[config.mk]
export PLATFORM = asap7
export DESIGN_NAME = conv_filter_pipe
export DESIGN_NICKNAME = d
export VERILOG_FILES = /design/src/rtl/conv_filter_pipe.sv
export SDC_FILE = /design/constraint.sdc
export NUM_CORES = 2
export LEC_CHECK = 0
export BUFFER_PORTS_ARGS = -buffer_cell BUFx2_ASAP7_75t_R
export CORE_UTILIZATION = 65
export CORNER = WC
export DETAILED_ROUTE_END_ITERATION = 10
export GPL_TIMING_DRIVEN = 0
export PLACE_DENSITY = 0.88
export SYNTH_ARGS = -nofsm -noshare
export SYNTH_HDL_FRONTEND = slang
export SYNTH_SLANG_ARGS = --single-unit
[constraint.sdc]
# times in ps, capacitances in fF
create_clock -name i_clk -period 2820 [get_ports i_clk]
set_clock_uncertainty 15 [all_clocks]
set_input_delay 564 -clock i_clk [delete_from_list [all_inputs] [get_ports i_clk]]
set_output_delay 564 -clock i_clk [all_outputs]
set_load 10 [all_outputs]
[src/rtl/conv_filter_pipe.sv]
// conv_filter_pipe: signed 3x3 (or programmable) window convolution with
// clamp to the unsigned pixel range. Two-stage elastic pipeline:
//   S1 holds the full-precision accumulator and the shift chosen at accept,
//   S2 holds the clamped pixel plus its saturation flag.
// Built-in kernels (window index 0 top-left, row-major, centre = 4):
//   mode 0 Lap4  :  0 -1  0 / -1  4 -1 /  0 -1  0   shift 0
//   mode 1 Lap8  : -1 -1 -1 / -1  8 -1 / -1 -1 -1   shift 0
//   mode 2 Gauss :  1  2  1 /  2  4  2 /  1  2  1   shift 4
//   mode 3       : programmed coefficients and shift
module conv_filter_pipe #(
  parameter int P_DATA_BW  = 10,
  parameter int P_WIN_SIZE = 9,
  parameter int P_COEF_BW  = 6,
  parameter int P_SHIFT_BW = 4,
  parameter int P_CNT_BW   = 16
) (
  input  logic                              i_clk,
  input  logic                              i_rstn,
  input  logic [1:0]                        i_config,
  input  logic                              i_coef_we,
  input  logic [$clog2(P_WIN_SIZE)-1:0]     i_coef_addr,
  input  logic [P_COEF_BW-1:0]              i_coef_wdata,
  input  logic                              i_shift_we,
  input  logic [P_SHIFT_BW-1:0]             i_shift_wdata,
  input  logic                              i_dxi_in_valid,
  output logic                              o_dxi_in_ready,
  input  logic [P_DATA_BW*P_WIN_SIZE-1:0]   i_dxi_in_data,
  output logic [P_DATA_BW-1:0]              o_dxi_out_data,
  output logic                              o_dxi_out_sat,
  output logic                              o_dxi_out_valid,
  input  logic                              i_dxi_out_ready,
  input  logic                              i_sat_clr,
  output logic [P_CNT_BW-1:0]               o_sat_cnt
);

  localparam int ACC_BW = P_DATA_BW + P_COEF_BW + $clog2(P_WIN_SIZE) + 1;
  localparam int CENTRE = P_WIN_SIZE / 2;
  localparam logic signed [ACC_BW-1:0] C_PIX_MAX = ACC_BW'((1 << P_DATA_BW) - 1);

  // The built-in kernels are 3x3 only; any other window size cannot use them.
  if (P_WIN_SIZE != 9) begin : g_win_chk
    $error("conv_filter_pipe: built-in kernels require P_WIN_SIZE == 9");
  end

  logic signed [P_COEF_BW-1:0]  r_coef [P_WIN_SIZE];
  logic [P_SHIFT_BW-1:0]        r_shift_prog;
  logic                         r_v1;
  logic signed [ACC_BW-1:0]     r_acc;
  logic [P_SHIFT_BW-1:0]        r_sh1;
  logic                         r_v2;
  logic [P_DATA_BW-1:0]         r_data;
  logic                         r_sat;
  logic [P_CNT_BW-1:0]          r_sat_cnt;

  logic                         w_adv1;
  logic                         w_adv2;
  logic                         w_accept;
  logic signed [ACC_BW-1:0]     w_acc;
  logic signed [ACC_BW-1:0]     w_pix;
  logic signed [ACC_BW-1:0]     w_c;
  logic [P_SHIFT_BW-1:0]        w_shift_sel;
  logic signed [ACC_BW-1:0]     w_sh;
  logic [P_DATA_BW-1:0]         w_pix_out;
  logic                         w_sat;

  function automatic logic signed [ACC_BW-1:0] f_builtin(input logic [1:0] mode, input int k);
    int v;
    v = 0;
    case (mode)
      2'd0:    v = (k == 4) ? 4 : (((k % 2) == 1) ? -1 : 0);
      2'd1:    v = (k == 4) ? 8 : -1;
      default: v = (k == 4) ? 4 : (((k % 2) == 1) ? 2 : 1);
    endcase
    return ACC_BW'(v);
  endfunction

  assign w_adv2         = !r_v2 || i_dxi_out_ready;
  assign w_adv1         = !r_v1 || w_adv2;
  assign w_accept       = i_dxi_in_valid && w_adv1;
  assign o_dxi_in_ready = w_adv1;

  // Programmable coefficient file; reset to the identity kernel
  always_ff @(posedge i_clk or negedge i_rstn) begin
    if (!i_rstn) begin
      for (int k = 0; k < P_WIN_SIZE; k++) r_coef[k] <= '0;
      r_coef[CENTRE] <= P_COEF_BW'(1);
    end else if (i_coef_we && (int'(i_coef_addr) < P_WIN_SIZE)) begin
      r_coef[i_coef_addr] <= i_coef_wdata;
    end
  end

  // Programmable shift register
  always_ff @(posedge i_clk or negedge i_rstn) begin
    if (!i_rstn)         r_shift_prog <= '0;
    else if (i_shift_we) r_shift_prog <= i_shift_wdata;
  end

  // Full-precision multiply-accumulate of the incoming window
  always_comb begin
    w_acc = '0;
    w_pix = '0;
    w_c   = '0;
    for (int k = 0; k < P_WIN_SIZE; k++) begin
      w_pix = ACC_BW'({1'b0, i_dxi_in_data[k*P_DATA_BW +: P_DATA_BW]});
      w_c   = (i_config == 2'd3) ? ACC_BW'(r_coef[k]) : f_builtin(i_config, k);
      w_acc = w_acc + w_c * w_pix;
    end
  end

  // Shift is fixed by the mode, except for the programmable kernel
  always_comb begin
    w_shift_sel = '0;
    if (i_config == 2'd3)      w_shift_sel = r_shift_prog;
    else if (i_config == 2'd2) w_shift_sel = P_SHIFT_BW'(4);
  end

  // S1: capture accumulator and shift on accept
  always_ff @(posedge i_clk or negedge i_rstn) begin
    if (!i_rstn) begin
      r_v1  <= 1'b0;
      r_acc <= '0;
      r_sh1 <= '0;
    end else if (w_adv1) begin
      r_v1 <= i_dxi_in_valid;
      if (w_accept) begin
        r_acc <= w_acc;
        r_sh1 <= w_shift_sel;
      end
    end
  end

  // Floor shift and clamp into the unsigned pixel range
  always_comb begin
    w_sh      = r_acc >>> r_sh1;
    w_pix_out = w_sh[P_DATA_BW-1:0];
    w_sat     = 1'b0;
    if (w_sh[ACC_BW-1]) begin
      w_pix_out = '0;
      w_sat     = 1'b1;
    end else if (w_sh > C_PIX_MAX) begin
      w_pix_out = '1;
      w_sat     = 1'b1;
    end
  end

  // S2: output register, held while the consumer stalls
  always_ff @(posedge i_clk or negedge i_rstn) begin
    if (!i_rstn) begin
      r_v2   <= 1'b0;
      r_data <= '0;
      r_sat  <= 1'b0;
    end else if (w_adv2) begin
      r_v2 <= r_v1;
      if (r_v1) begin
        r_data <= w_pix_out;
        r_sat  <= w_sat;
      end
    end
  end

  // Saturating count of clamped beats entering S2; clear has priority
  always_ff @(posedge i_clk or negedge i_rstn) begin
    if (!i_rstn)                                           r_sat_cnt <= '0;
    else if (i_sat_clr)                                    r_sat_cnt <= '0;
    else if (w_adv2 && r_v1 && w_sat && (r_sat_cnt != '1)) r_sat_cnt <= r_sat_cnt + 1'b1;
  end

  assign o_dxi_out_data  = r_data;
  assign o_dxi_out_sat   = r_sat;
  assign o_dxi_out_valid = r_v2;
  assign o_sat_cnt       = r_sat_cnt;

endmodule
==> out/results.tsv <==
stage	metric	value	unit
drt	Vias/cell	7.19	
drt	M4 Wirelength	1890	um
setup_path	CP most frequent cell	FAx1	
floorplan	# IOs	142	
layout	fin nets	5583	
synthesis	Main synth FF type	DFFASRHQNx1	
drt	First-pass DRT Iterations	4	
sta	fin. max-slew vios	0	
layout	Post-Route Utilization	68.8	%
setup_path	critical path launch point type	input pin	
drt	residual DRC count	0	
sta	Relative slew margins	8.45	%
synthesis	Post-Syn Area per Cell	0.111	um2
synthesis	sequential share of the synthesized area	8.31	%
setup_path	Crit path arrival time	2843	ps
synthesis	largest cells by area after synthesis	FAx1 (25%), XNOR2x2 (13%), INVx1 (11%)	
clocking	CTS Root Cell	BUFx8	
floorplan	Initial Utilization	65.7	%
layout	Syn-to-layout area delta	4.64	%
global_routing	Total GRT Usage	15.8	%
sta	final hold violation count	0	
sta	endpoints failing setup	0	
job	MaxCap Viol Count	0	
clocking	worst skew pair latency	90	ps
synthesis	Synth top area share	25.4	%
clocking	CTS clk-pin slew, worst paths	31	ps
drt	ANT nets after route	0	
floorplan	row count	103	
setup_path	crit path max fanout	27	
clocking	htree depth	3	
global_routing	vias in the first global route	35500	
synthesis	Cells after Synth	4602	
synthesis	flop and latch count out of synthesis	112	
drt	Post-Route WL	11600	um
floorplan	Core Box Area	778	um2
clocking	CTS tree	done	
drt	DR iter-0 viols	892	
drt	wire length on M2	3150	um
drt	M3 wire length	6040	um
setup_path	Worst setup EP type	flop	
floorplan	Die H	30.0	um
placement	Port-buffer cells	97	
layout	n_diodes	0	
drt	WL per Instance	2.27	um
synthesis	Yosys top cell by area	FAx1	
layout	share of cells above drive strength 1	37.2	%
setup_path	Worst path slowest cell	FAx1	
placement	detailed placement HPWL	10200	um
setup_path	CP peak stage delay	107	ps
synthesis	Synth Warn #	1	
clocking	cts bufs inserted	9	
floorplan	die area	903	um2
setup_path	worst path buffer plus inverter count	13	
min_path	Worst Hold Class	flop to flop	
drt	Vias	36600	
clocking	clock tree sinks	112	
sta	period utilisation layout	98.4	%
sta	Final min period	2774	ps
floorplan	Die Wd	30.0	um
sta	Max Clk Rate	360	MHz
setup_path	Worst EP required	2889	ps
global_routing	total gr overflow	0	
synthesis	Synth cell types	49	
sta	Worst Max-Slew Pin Slew	293	ps
global_routing	largest net degree at the start of global routing	44	
global_routing	first-pass GRT wire length	18200	um
placement	Final Wtd Congestion	0.691	
outcome	status	completed	
setup_path	Top delay family on crit path	adder cells	
synthesis	synthesized area	511	um2
setup_path	Setup CP Type	input pin to flop	
clocking	clock buffer depth	2	
synthesis	fraction of registers with async set/reset	100	%
layout	fillcell total	3672	
state kept, by name (all words and copies together), names as in the netlist:
name and cells:
o_dxi_out_data 10, o_dxi_out_sat 1, r_acc 21, r_sh1 4, r_coef 54, o_dxi_out_valid 1, r_v1 1, r_shift_prog 4
o_sat_cnt 16
final timing paths:
| path | from | end | slack, ps | depth (start not counted) |
|---|---|---|---|---|
| max in group asynchronous | i_rstn | r_coef[15] | 2144 | 3 |
| worst max-delay path | i_config[0] | r_acc[20] | 46 | 38 |
| worst min register to register | r_acc[5] | r_acc[5] | 79 | 1 |
| worst min-delay path | r_acc[5] | r_acc[5] | 79 | 1 |
| min in group asynchronous | i_rstn | o_sat_cnt[11] | 464 | 1 |
| worst max register to register | r_coef[47] | r_acc[20] | 651 | 32 |
layout by cell type (no fill, tap or decap), types with 113 or more instances in the layout:
cell type	netlist	layout
INVx1	1254	1254
FAx1	636	636
AND2x2	528	528
XNOR2x2	419	419
BUFx2	207	309
NAND2x1	240	240
AO21x1	155	155
XOR2x2	145	145
AND3x1	128	128
MAJx2	113	113
OA21x2	113	113
cells in the mapped netlist, drive strengths merged, types with 7 or more instances:
cell type  count
AO21         155
OR3           74
INV         1256
AOI21         56
XNOR2        423
AND2         529
OR4           17
FA           636
AO32          12
BUF          222
AO22           8
MAJ          113
NOR2         110
XOR2         145
AND4          39
OA211         69
NOR3           7
OAI21         49
OR2           35
AND3         128
DFFASRHQN    112
NAND2        243
OA21         113
final cells by class:
| cell class | instances | area, um2 | share of cell area (%) |
|---|---|---|---|
| Buffer | 219 | 16.8 | 3.13 |
| Tap cell | 258 | 7.52 | 1.41 |
| Inverter | 1256 | 55.0 | 10.3 |
| Clock buffer | 9 | 1.57 | 0.294 |
| Clock inverter | 6 | 0.860 | 0.161 |
| Multi-Input combinational cell | 3011 | 397 | 74.2 |
| Tie cell | 112 | 4.90 | 0.916 |
| Timing Repair Buffer | 113 | 9.05 | 1.69 |
| Sequential cell | 112 | 42.5 | 7.94 |
stage by stage:
stage          hold slack, ps  instance area, um2  cells  setup TNS (ps)  setup slack (ps)
2_1_floorplan            71.4                 516   4713               0               147
3_3_place_gp             77.2                 531   5068            -343              -164
3_5_place_dp             78.0                 532   5074            -396              -194
4_1_cts                  77.7                 534   5091               0              1.49
5_1_grt                  82.1                 535   5096         -0.0542           -0.0542
6_report                 78.6                 535   5096               0              46.0
repair_timing:
| item | 4_1_cts | 5_1_grt |
|---|---|---|
| hold buffers | 0 | 0 |
| setup buffers | 4 | 6 |
| resized for setup | 2 | 4 |
| pin swaps | 4 | 9 |
| endpoints found under the setup margin | 2 | 2 |
cells by family (layout without fill, tap and decap cells):
family / after synthesis / in the layout / synth area share (%)
AOI/OAI and AO/OA: 498 / 498 / 10.6
DFF: 112 / 112 / 8.31
other: 1 / 112 / 0.00856
buffers and inverters: 1478 / 1603 / 14.1
xor gates and xnor gates: 568 / 568 / 17.8
and+or+nand+nor: 1196 / 1196 / 20.9
adders and majority gates: 749 / 749 / 28.3
routing by layer:
layer | vias to the layer above | part of all wire [%] | GRT usage [%]
M1 | 12500 | - | -
M2 | 20400 | 27 | 34.1
M3 | 3283 | 52 | 34.1
M4 | 337 | 16 | 4.69
M5 | 18 | 4.1 | 3.99
M6 | 6 | 0.12 | 0
M7 | - | 0.15 | 0.130
Power is left out: the tool's default activity adds up to more than one toggle a clock period on the data nets, which glitch-free logic cannot reach.
